## config.mk

```make
export PLATFORM = ihp-sg13g2
export DESIGN_NAME = dc_video_timing_unit
export DESIGN_NICKNAME = d
export VERILOG_FILES = /design/src/rtl/dc_video_timing_unit.sv
export SDC_FILE = /design/constraint.sdc
export NUM_CORES = 1
export LEC_CHECK = 0
export BUFFER_PORTS_ARGS = -buffer_cell sg13g2_buf_2
export CAP_MARGIN = 20
export CORE_ASPECT_RATIO = 0.5
export CORE_MARGIN = 25
export CORE_UTILIZATION = 39
export DETAILED_ROUTE_END_ITERATION = 7
export PLACE_DENSITY = 0.67
export SLEW_MARGIN = 20
export SYNTH_ARGS = -nofsm -noshare
export SYNTH_HDL_FRONTEND = slang
export SYNTH_SLANG_ARGS = --single-unit
```

## constraint.sdc

```tcl
create_clock -name clk -period 1.4 [get_ports clk]
set_clock_uncertainty 0.15 [all_clocks]
set_input_delay 0.07 -clock clk [delete_from_list [all_inputs] [get_ports clk]]
set_output_delay 0.07 -clock clk [all_outputs]
set_load 0.005 [all_outputs]
```

## src/rtl/dc_video_timing_unit.sv

```systemverilog
// Video timing unit: raster generator (hsync/vsync/de) that drains the IPU
// pixel stream in lock-step with the active region and drives registered RGB.
module dc_video_timing_unit #(
  parameter int unsigned BITS_PER_PIXEL = 24,
  parameter int unsigned CNT_WIDTH      = 12,
  parameter int unsigned H_ACTIVE       = 640,
  parameter int unsigned H_FP           = 16,
  parameter int unsigned H_SYNC         = 96,
  parameter int unsigned H_BP           = 48,
  parameter int unsigned V_ACTIVE       = 480,
  parameter int unsigned V_FP           = 10,
  parameter int unsigned V_SYNC         = 2,
  parameter int unsigned V_BP           = 33,
  parameter logic        SYNC_POL       = 1'b0,
  parameter logic [BITS_PER_PIXEL-1:0] UNDERRUN_COLOR = '0
) (
  input  logic                      clk,
  input  logic                      rst,
  input  logic                      en,
  input  logic                      pixel_valid,
  output logic                      pixel_ready,
  input  logic [BITS_PER_PIXEL-1:0] pixel_data,
  input  logic                      pixel_border,
  output logic                      vertical_blanking,
  output logic                      horizontal_blanking,
  output logic                      hsync,
  output logic                      vsync,
  output logic                      de,
  output logic [BITS_PER_PIXEL-1:0] rgb,
  output logic                      border,
  output logic                      frame_start,
  output logic                      underrun
);

  localparam int unsigned H_TOTAL  = H_ACTIVE + H_FP + H_SYNC + H_BP;
  localparam int unsigned V_TOTAL  = V_ACTIVE + V_FP + V_SYNC + V_BP;
  localparam int unsigned HS_START = H_ACTIVE + H_FP;
  localparam int unsigned HS_END   = H_ACTIVE + H_FP + H_SYNC;
  localparam int unsigned VS_START = V_ACTIVE + V_FP;
  localparam int unsigned VS_END   = V_ACTIVE + V_FP + V_SYNC;

  localparam logic [CNT_WIDTH-1:0] H_LAST  = CNT_WIDTH'(H_TOTAL - 1);
  localparam logic [CNT_WIDTH-1:0] V_LAST  = CNT_WIDTH'(V_TOTAL - 1);
  localparam logic [CNT_WIDTH-1:0] V_START = CNT_WIDTH'(V_ACTIVE);

  typedef enum logic {IDLE, RUN} state_t;

  state_t state_q, state_d;
  logic [CNT_WIDTH-1:0] h_cnt, v_cnt;
  logic [31:0] h_ext, v_ext;
  logic run, live, h_act, v_act, active, at_origin, hs_win, vs_win;

  // Counter decode; compared in 32 bits so a full 2^CNT_WIDTH total cannot alias.
  always_comb begin
    h_ext     = 32'(h_cnt);
    v_ext     = 32'(v_cnt);
    run       = (state_q == RUN);
    live      = run && en;
    h_act     = (h_ext < H_ACTIVE);
    v_act     = (v_ext < V_ACTIVE);
    active    = run && h_act && v_act;
    at_origin = (h_cnt == '0) && (v_cnt == '0);
    hs_win    = (h_ext >= HS_START) && (h_ext < HS_END);
    vs_win    = (v_ext >= VS_START) && (v_ext < VS_END);
  end

  // Handshake and blanking are taken straight from the counter registers.
  always_comb begin
    pixel_ready         = active;
    horizontal_blanking = run && !h_act;
    vertical_blanking   = run && !v_act;
  end

  // Next-state logic: run while enabled, drop back to idle as soon as en falls.
  always_comb begin
    state_d = state_q;
    case (state_q)
      IDLE:    if (en)  state_d = RUN;
      RUN:     if (!en) state_d = IDLE;
      default: state_d = IDLE;
    endcase
  end

  // State register.
  always_ff @(posedge clk) begin
    if (rst) state_q <= IDLE;
    else     state_q <= state_d;
  end

  // Raster counters; parked at the start of vertical blanking when not running.
  always_ff @(posedge clk) begin
    if (rst || !live) begin
      h_cnt <= '0;
      v_cnt <= V_START;
    end else if (h_cnt == H_LAST) begin
      h_cnt <= '0;
      v_cnt <= (v_cnt == V_LAST) ? '0 : v_cnt + CNT_WIDTH'(1);
    end else begin
      h_cnt <= h_cnt + CNT_WIDTH'(1);
    end
  end

  // Single output stage; any exit from running discards the in-flight pixel.
  always_ff @(posedge clk) begin
    if (rst || !live) begin
      de          <= 1'b0;
      rgb         <= '0;
      border      <= 1'b0;
      hsync       <= ~SYNC_POL;
      vsync       <= ~SYNC_POL;
      frame_start <= 1'b0;
      underrun    <= 1'b0;
    end else begin
      de          <= active;
      rgb         <= !active ? '0 : (pixel_valid ? pixel_data : UNDERRUN_COLOR);
      border      <= active && pixel_valid && pixel_border;
      hsync       <= hs_win ? SYNC_POL : ~SYNC_POL;
      vsync       <= vs_win ? SYNC_POL : ~SYNC_POL;
      frame_start <= at_origin;
      if (active && !pixel_valid) underrun <= 1'b1;
      else if (at_origin)         underrun <= 1'b0;
    end
  end

endmodule

```

# Word-level counts from Yosys, hierarchy flattened
# Cells that the tools add are included.
[classes] addsub=2 bitwise=2 reduce_logical=21 muxes=6 n_lt_le_gt_ge=6 eq_ne=2
[ops] op="$add A12 B1 Y12 const B" count=2
[ops] op="$eq A12 B10 Y1 const B" count=2
[ops] op="$logic_not A12 Y1" count=2
[ops] op="$lt A12 B10 Y1 const B" count=2
[ops] op="$lt A12 B9 Y1 const B" count=2
[ops] op="$ge A12 B10 Y1 const B" count=1
[ops] op="$ge A12 B9 Y1 const B" count=1
[ops] op="$mux W12" count=1
[ops] op="$logic_and A1 B1 Y1" count=11
[ops] op="$mux W1" count=5
[ops] op="$logic_not A1 Y1" count=4
[ops] op="$reduce_or A3 Y1" count=1
[ops] op="$not A1 Y1" count=2
[ops] op="$reduce_bool A2 Y1" count=1
[ops] op="$reduce_or A2 Y1" count=1
[ops] op="$logic_or A1 B1 Y1" count=1
[totals] out_inout_bits=33 ff_bits=55 input_bits=29 elab_cells=49

# Logic depth before layout (Yosys ltp)
# Gate-level depths: netlist (run 1).
[depth] ltp_word=5 depth_mapped=6 ltp_nobuf=4

# Worst setup path after synthesis (run 1)
# No wires, ideal clock.
[synth_timing] path_kind="register to register" startpoint="reg h_cnt[0]" endpoint="reg v_cnt[11]" n_path_buf=2 required_time_ns=1.132 path_stages_with_launch=7 synth_period_minus_slack_ns=1.302 path_slack_ns=0.098 setup_ns=0.118 arrival_time_ns=1.034 path_cell_list="dfrbpq_1 and4_1 buf_8 nand4_1 buf_4 or4_1 mux2_1"
[synth_between] elab_chain_cells=1
[synth_lines] item="start: declaration" line="49" rtl="logic [CNT_WIDTH-1:0] h_cnt, v_cnt;"
[synth_lines] item="start signal: assignment" line="99" rtl="h_cnt <= h_cnt + CNT_WIDTH'(1);"
[synth_lines] item="$eq A12 B10 Y1" line="95" rtl="end else if (h_cnt == H_LAST) begin"
[synth_lines] item="end signal: assignment" line="97" rtl="v_cnt <= (v_cnt == V_LAST) ? '0 : v_cnt + CNT_WIDTH'(1);"
[synth_lines] item="end: declaration" line="49"
# No other way between the ends.
# A chain may end at the register's enable or synchronous reset.

# Final worst setup path (run 1)
[layout_timing] startpoint="reg h_cnt[3]" endpoint="reg h_cnt[8]"
[layout_between] elab_chain_cells=2 word_cells_on_any_way=3 cone_classes="1 x add/sub; 1 x eq/ne; 1 x reduce/logical"
[layout_lines] item="parallel branches: the longest is 2 deep, another holds $add A12 B1 Y12"
# Parallel ways; which one is timed is not known.

==> flow_summary.yaml, run 1 <==
logic_synthesis:
  synth_top_area_share_pct: 60.3
  yosys.cell_types.count: 31
  syn_inst: 232
  synth_area_leaders: "dfrbpq_1, and2_1, nand4_1"
  synth.ff_latch_count: 55
  synth_warnings: 1
  yosys-top-cells-count: "dfrbpq_1, and2_1, nor2_1, nand4_1, o21ai_1"
  syn_area_per_cell_um2: 19.3
  yosysTopAreaCell: "dfrbpq_1"
  synthFlopType: "dfrbpq_1"
  seq_area_frac_synth_pct: 60.3
  synth.most_common_cell: "dfrbpq_1"
  syn_area_mm2: 0.00447
route:
  drtIter0Drc: 94
  drc_errors: 0
  drt-pass1-iter-count: 4
  vias: 2084
  via_per_inst: 5.20
  wl_per_cell_um: 22.4
  drt-total-wl_um: 8980
  drtAntennaViolNets: 0
global_route:
  grt_pass1_wl_um: 14200
  gr-total-overflow: 0
  grt_pass1_vias: 2214
  grt_max_degree: 9
  antenna_found_initial: 0
  grt_usage_pct: 4.87
floorplanning:
  die_h_um: 126
  rows: 19
  die-width_um: 201
  coreArea_mm2: 0.0108
  io_pins: 62
  taps: 0
  dieArea_mm2: 0.0253
  initial_core_util_pct: 41.3
power_and_ir_drop:
  internal_power_mw: 2.65
  switchingPower_mw: 0.395
  p_comb_share_pct: 3.5
  power_density_mw_per_mm2: 491
  seqPwrFrac_pct: 69.2
  p_leak_nw: 324
  ir_worst_vdd_v: 0.00518
  swShare_pct: 13.0
  p_clk_share_pct: 27.3
placed_design:
  place_area_mm2: 0.00549
  pre_cts_ws_ns: 0.0844
  portBuffers: 61
  hpwl_um: 6820
  routabilityCongestion: 0.503
cts:
  cts-root-buf: "buf_8"
  cts_tree: "built"
  clk_path_buf_depth: 2
  clk_pin_slew_ns: 0.03
  clkSinkCount: 55
  ctsHtreeMaxLevel: 3
  cts_made_buffers: 9
  clk_latency_ns: 0.17
sta:
  setup_violations: 0
  setup_tns_ns: 0
  max_slew_margin_pct: 89.0
  rsz0062_at_grt: "false"
  fin_ws_ns: 0.0989
  maxSlewViolCount: 0
  drv_fanout: 0
  hold_slack_ns: 0.00569
  fmax_mhz: 769
  worst_pin_slew_ns: 0.276
  final_hold_viol_count: 0
  fin_crit_ns: 1.30
  fin_crit_sh_pct: 92.9
min_path:
  hold-path-cell-count: 3
  whs_endpoint: "de"
  min_from: "en"
  min_path_type: "input pin to flop"
setup_path:
  r2r-start: "h_cnt[3]"
  reg2reg_depth: 7
  cp-start-kind: "flop"
  critPathKind: "flop to flop"
  endpoint_kind: "flop"
  rr_endpoint: "h_cnt[8]"
  r2r_setup_slack_ns: 0.1
  cp_max_fo: 8
  worstPathRequired_ns: 1.30
  arrival_ns: 1.21
layout:
  insertedDiodeCount: 0
  design_area_mm2: 0.00619
  drive_above_1_share_pct: 20.7
  fill_cells: 589
  nets: 431
  syn_to_final_growth_pct: 38.6
outcome:
  run_status: "finished clean"
flow_run:
  max-cap-violations: 0
[critical path, stage by stage (launching register included)]
cell and delay (ns):
dfrbpq_1 0.18, and4_1 0.18, buf_2 0.13, nand4_1 0.15
buf_1 0.15, nand2_2 0.07, buf_2 0.12, nor2_1 0.05
[power groups by stage]
stage,Clock [mW],Sequential [mW],Combinational [mW]
floorplan,0,2.12,0.0227
global placement,0,2.12,0.0535
detailed placement,0,2.12,0.0539
CTS,0.855,2.10,0.102
global route,0.911,2.10,0.118
finish,0.829,2.10,0.107
[stage by stage]
stage	total power [mW]	util [%]	cells
5_1_grt	3.13	57.2	401
6_report	3.04	57.2	401
3_5_place_dp	2.18	50.7	361
3_3_place_gp	2.18	50.7	361
2_1_floorplan	2.15	-	286
4_1_cts	3.06	57.0	399
[final cells by class]
class                      count  area, um2  share of cell area [%]
tie                           55        399                    6.44
clock buffer                   9        212                    3.43
multi-input combinational    160       1640                    26.4
inverter                       6       32.7                   0.527
timing repair buffer         115       1210                    19.6
sequential                    55       2690                    43.5
clock inverter                 1       5.44                  0.0879
[kinds of logic after synthesis]
family / count (synthesis) / synth area share [%]
AND/OR/NAND/NOR: 126 / 27.8
XOR/XNOR: 12 / 3.90
flip-flops: 55 / 60.3
multiplexers: 2 / 0.812
other: 1 / 0.162
buffers and inverters: 16 / 3.00
AO/OA/AOI/OAI: 20 / 4.06
[worst max path at each step]
stage / start / endpoint / slack (ns) / cells past startpoint
2_1_floorplan: h_cnt[0] / v_cnt[11] / 0.1 / 6
3_3_place_gp: h_cnt[3] / v_cnt[3] / 0.1 / 5
3_5_place_dp: v_cnt[9] / rgb[19] / 0.08 / 5
4_1_cts: rst / rgb[19] / 0.01 / 7
5_1_grt: h_cnt[3] / h_cnt[3] / 0.008 / 7
6_report: h_cnt[3] / h_cnt[8] / 0.1 / 7
[timing repair]
item                                    CTS  global route
gates resized for setup                   0             5
endpoints found under the setup margin    0            27
hold buffers                             28             0
setup buffers                             0             2
hold endpoints to repair                 28             0
[routing by layer]
metal | global-route usage [%] | wire length (um)
Metal3 | 7.26 | 3690
Metal4 | 0 | 144
Metal2 | 12.8 | 5150
Metal5 | 0 | 0
[cells in the final DEF, fill, tap and decap left out]
master,n
nor3_2,1
mux2_1,2
or3_1,1
o21ai_1,12
nor2b_2,1
nand3_1,7
buf_8,9
nand2b_1,2
nor2b_1,2
nor2_2,1
nor3_1,7
or2_1,1
and4_2,1
nand3b_1,4
nand2_2,1
nand4_1,14
buf_1,19
and3_1,6
buf_2,68
nor2_1,19
nand2_1,10
dlygate4sd3_1,28
and4_1,6
or4_1,4
or3_2,1
dfrbpq_1,55
xnor2_1,7
inv_1,7
a21oi_1,8
xor2_1,5
nor4_1,5
tiehi,55
and2_1,32
[sequential cells by signal, indices dropped and copies added, names as in the netlist]
signal and count:
vsync 1, underrun 1, run 1, rgb 24, h_cnt 12, de 1, v_cnt 12, hsync 1
border 1, frame_start 1
No activity file was read; power rests on OpenSTA's default activity.
==> run 2, diff against run 1 <==
- ABC_AREA: default -> 1
- CELL_PAD_IN_SITES_DETAIL_PLACEMENT: default -> 2
- CELL_PAD_IN_SITES_GLOBAL_PLACEMENT: default -> 2
- CORE_UTILIZATION: 39 -> 35
- PLACE_DENSITY: 0.67 -> 0.85
==> run 2 against run 1 <==
Net effect: the flow now finishes with violations (negative setup slack); register-to-register slack got worse by 0.17 ns; power increased by 3.5%; sequential power about the same; sequential share of layout area fell by 1.5 points; clock-buffer cell count is the same; fmax decreased by 11%; area after synthesis increased by 0.53%; non-clock buffer count is 8 higher; die area grew 8.1%; critical endpoint is now v_cnt[9].
==> flow_summary.yaml, run 2 <==
global_route:
  gr-total-overflow: 0
  grt_max_degree: 9
  grt_pass1_vias: 2479
  antenna_found_initial: 0
  grt_pass1_wl_um: 18800
  grt_usage_pct: 6.09
setup_path:
  path_cells: "nand2_1 -> inv_1 -> nand3_1 -> nor2_2 -> buf_8 -> buf_1 -> o21ai_1 -> nand2_1 -> nor2_1"
  endpoint_kind: "flop"
  rr_endpoint: "v_cnt[9]"
  cp_num_buf_inv: 3
  slowest_delay_ns: 0.23
  arrival_ns: 1.39
  r2r_setup_slack_ns: -0.07
  cp-start-kind: "flop"
  crit_family: "simple AND/OR/NAND/NOR gates"
  cp_max_fo: 8
  slowest_stage: "dfrbpq_1"
  critPathKind: "flop to flop"
  worstPathRequired_ns: 1.32
  crit_top_cell: "nand2_1"
  r2r-start: "h_cnt[9]"
  reg2reg_depth: 9
floorplanning:
  taps: 0
  coreArea_mm2: 0.0120
  rows: 20
  dieArea_mm2: 0.0274
  initial_core_util_pct: 37.3
  die-width_um: 210
  die_h_um: 130
  io_pins: 62
logic_synthesis:
  yosysTopAreaCell: "dfrbpq_1"
  synth-compound-area-share_pct: 2.83
  synth_comb_area_leader: "simple AND/OR/NAND/NOR gates"
  synth.ff_latch_count: 55
  synthFlopType: "dfrbpq_1"
  synth_top_area_share_pct: 60.0
  yosys-top-cells-count: "dfrbpq_1, nand2_1, nor2_1, nor2b_2, inv_1"
  synth_area_leaders: "dfrbpq_1, nor2b_2, nand2_1"
  seq_area_frac_synth_pct: 60.0
  syn_inst: 252
  synth.area.mux_share_pct: 0
  synth_warnings: 1
  yosys.cell_types.count: 25
  syn_area_per_cell_um2: 17.8
  synthSimpleGateAreaFrac_pct: 31.4
  synth_xor_area_share_pct: 1.29
  synth.most_common_cell: "dfrbpq_1"
  syn_area_mm2: 0.00449
route:
  vias: 2436
  wl_per_cell_um: 34.8
  via_per_inst: 5.60
  drtAntennaViolNets: 0
  drc_errors: 0
  drtIter0Drc: 192
  drt-pass1-iter-count: 4
  drt-total-wl_um: 15100
sta:
  fin_ws_ns: -0.0691
  rsz0062_at_grt: "true"
  hold_slack_ns: 0.127
  drv_fanout: 0
  fin_crit_sh_pct: 105
  max_slew_margin_pct: 89.4
  final_hold_viol_count: 0
  fin_crit_ns: 1.47
  maxSlewViolCount: 0
  setup_violations: 24
  worst_pin_slew_ns: 0.265
  fmax_mhz: 681
cts:
  clk_path_buf_depth: 2
  clkSinkCount: 55
  cts_made_buffers: 9
  cts-root-buf: "buf_8"
  cts_tree: "built"
  clk_latency_ns: 0.18
  clk_pin_slew_ns: 0.03
  ctsHtreeMaxLevel: 3
placed_design:
  hpwl_um: 8440
  portBuffers: 61
  routabilityCongestion: 0.503
layout:
  regMostFlops: "rgb"
  layout_commonest_cell: "buf_2"
  fill_cells: 749
  final_core_util_pct: 53.4
  insertedDiodeCount: 0
  syn_to_final_growth_pct: 43.1
  largest_reg_flops: 24
  final_cell_mix: "buf_2, tiehi, dfrbpq_1"
  drive_above_1_share_pct: 30.3
  nets: 465
  top_regs: "rgb: 24 flops, h_cnt: 12 flops, v_cnt: 12 flops"
min_path:
  min_from: "h_cnt[0]"
  min_path_type: "flop to flop"
  hold-path-cell-count: 1
  whs_endpoint: "h_cnt[0]"
power_and_ir_drop:
  power_density_mw_per_mm2: 490
  ir_worst_vdd_v: 0.0132
  p_leak_nw: 385
outcome:
  run_status: "finished, violations left"
  violations: "negative setup slack"
flow_run:
  max-cap-violations: 0
run 2: cell count changes after synthesis, moves of 8 or more:
cell / delta
nand4_1: -11
nand2_1: +20
and2_1: -29
nor3_1: +13
nand3_1: +10
nor2_1: +8
nor2b_2: +22
inv_1: +15
run 2: how the worst max path moves through the flow:
stage / from / slack [ns] / depth (start not counted) / end
floorplan: v_cnt[11] / 0.23 / 9 / border
global placement: h_cnt[0] / 0.08 / 8 / v_cnt[5]
detailed placement: h_cnt[0] / 0.02 / 8 / v_cnt[5]
CTS: h_cnt[0] / 0.01 / 8 / v_cnt[5]
global route: h_cnt[11] / -0.14 / 8 / border
finish: h_cnt[9] / -0.07 / 9 / v_cnt[9]
run 2: area by class of cell:
cell class | count | area (um2) | area share [%]
Multi-Input combinational cell | 169 | 1640 | 25.6
Sequential cell | 55 | 2700 | 42.0
Timing Repair Buffer | 123 | 1330 | 20.7
Tie cell | 55 | 399 | 6.21
Clock buffer | 9 | 212 | 3.30
Inverter | 23 | 134 | 2.09
Clock inverter | 1 | 5.44 | 0.0847
run 2: repair_timing:
item | 4_1_cts | 5_1_grt
hold buffers | 28 | 0
setup buffers | 0 | 21
resized for setup | 0 | 25
endpoints found under the setup margin | 0 | 42
hold endpoints to repair | 29 | 0
run 2: where the power goes:
group	switching [mW]	internal (mW)
sequential	0.00183	2.10
clock	0.424	0.477
combinational	0.0529	0.0902
run 2: logic make-up after synthesis:
kind of cell	Yosys count
compound gates	14
xor+xnor	4
other cells	1
buf+inv	27
flops	55
simple gates	151
run 2: through the flow:
step	total power [mW]	cell area, um2	setup TNS, ns	worst slack, ns	std cells
finish	3.15	6430	-0.488	-0.0691	435
floorplan	2.17	4880	0	0.230	306
global placement	2.20	5510	0	0.0752	376
CTS	3.11	6180	0	0.0141	414
detailed placement	2.20	5510	0	0.0207	376
global route	3.23	6430	-3.77	-0.136	435
run 2: routing by layer:
layer   wire length (um)  vias up  track usage, %
Metal1                 -     1163               -
Metal2              9080     1231            16.4
Metal3              5760       42            8.75
Metal4               290        0               0
Metal5                 0        -               0
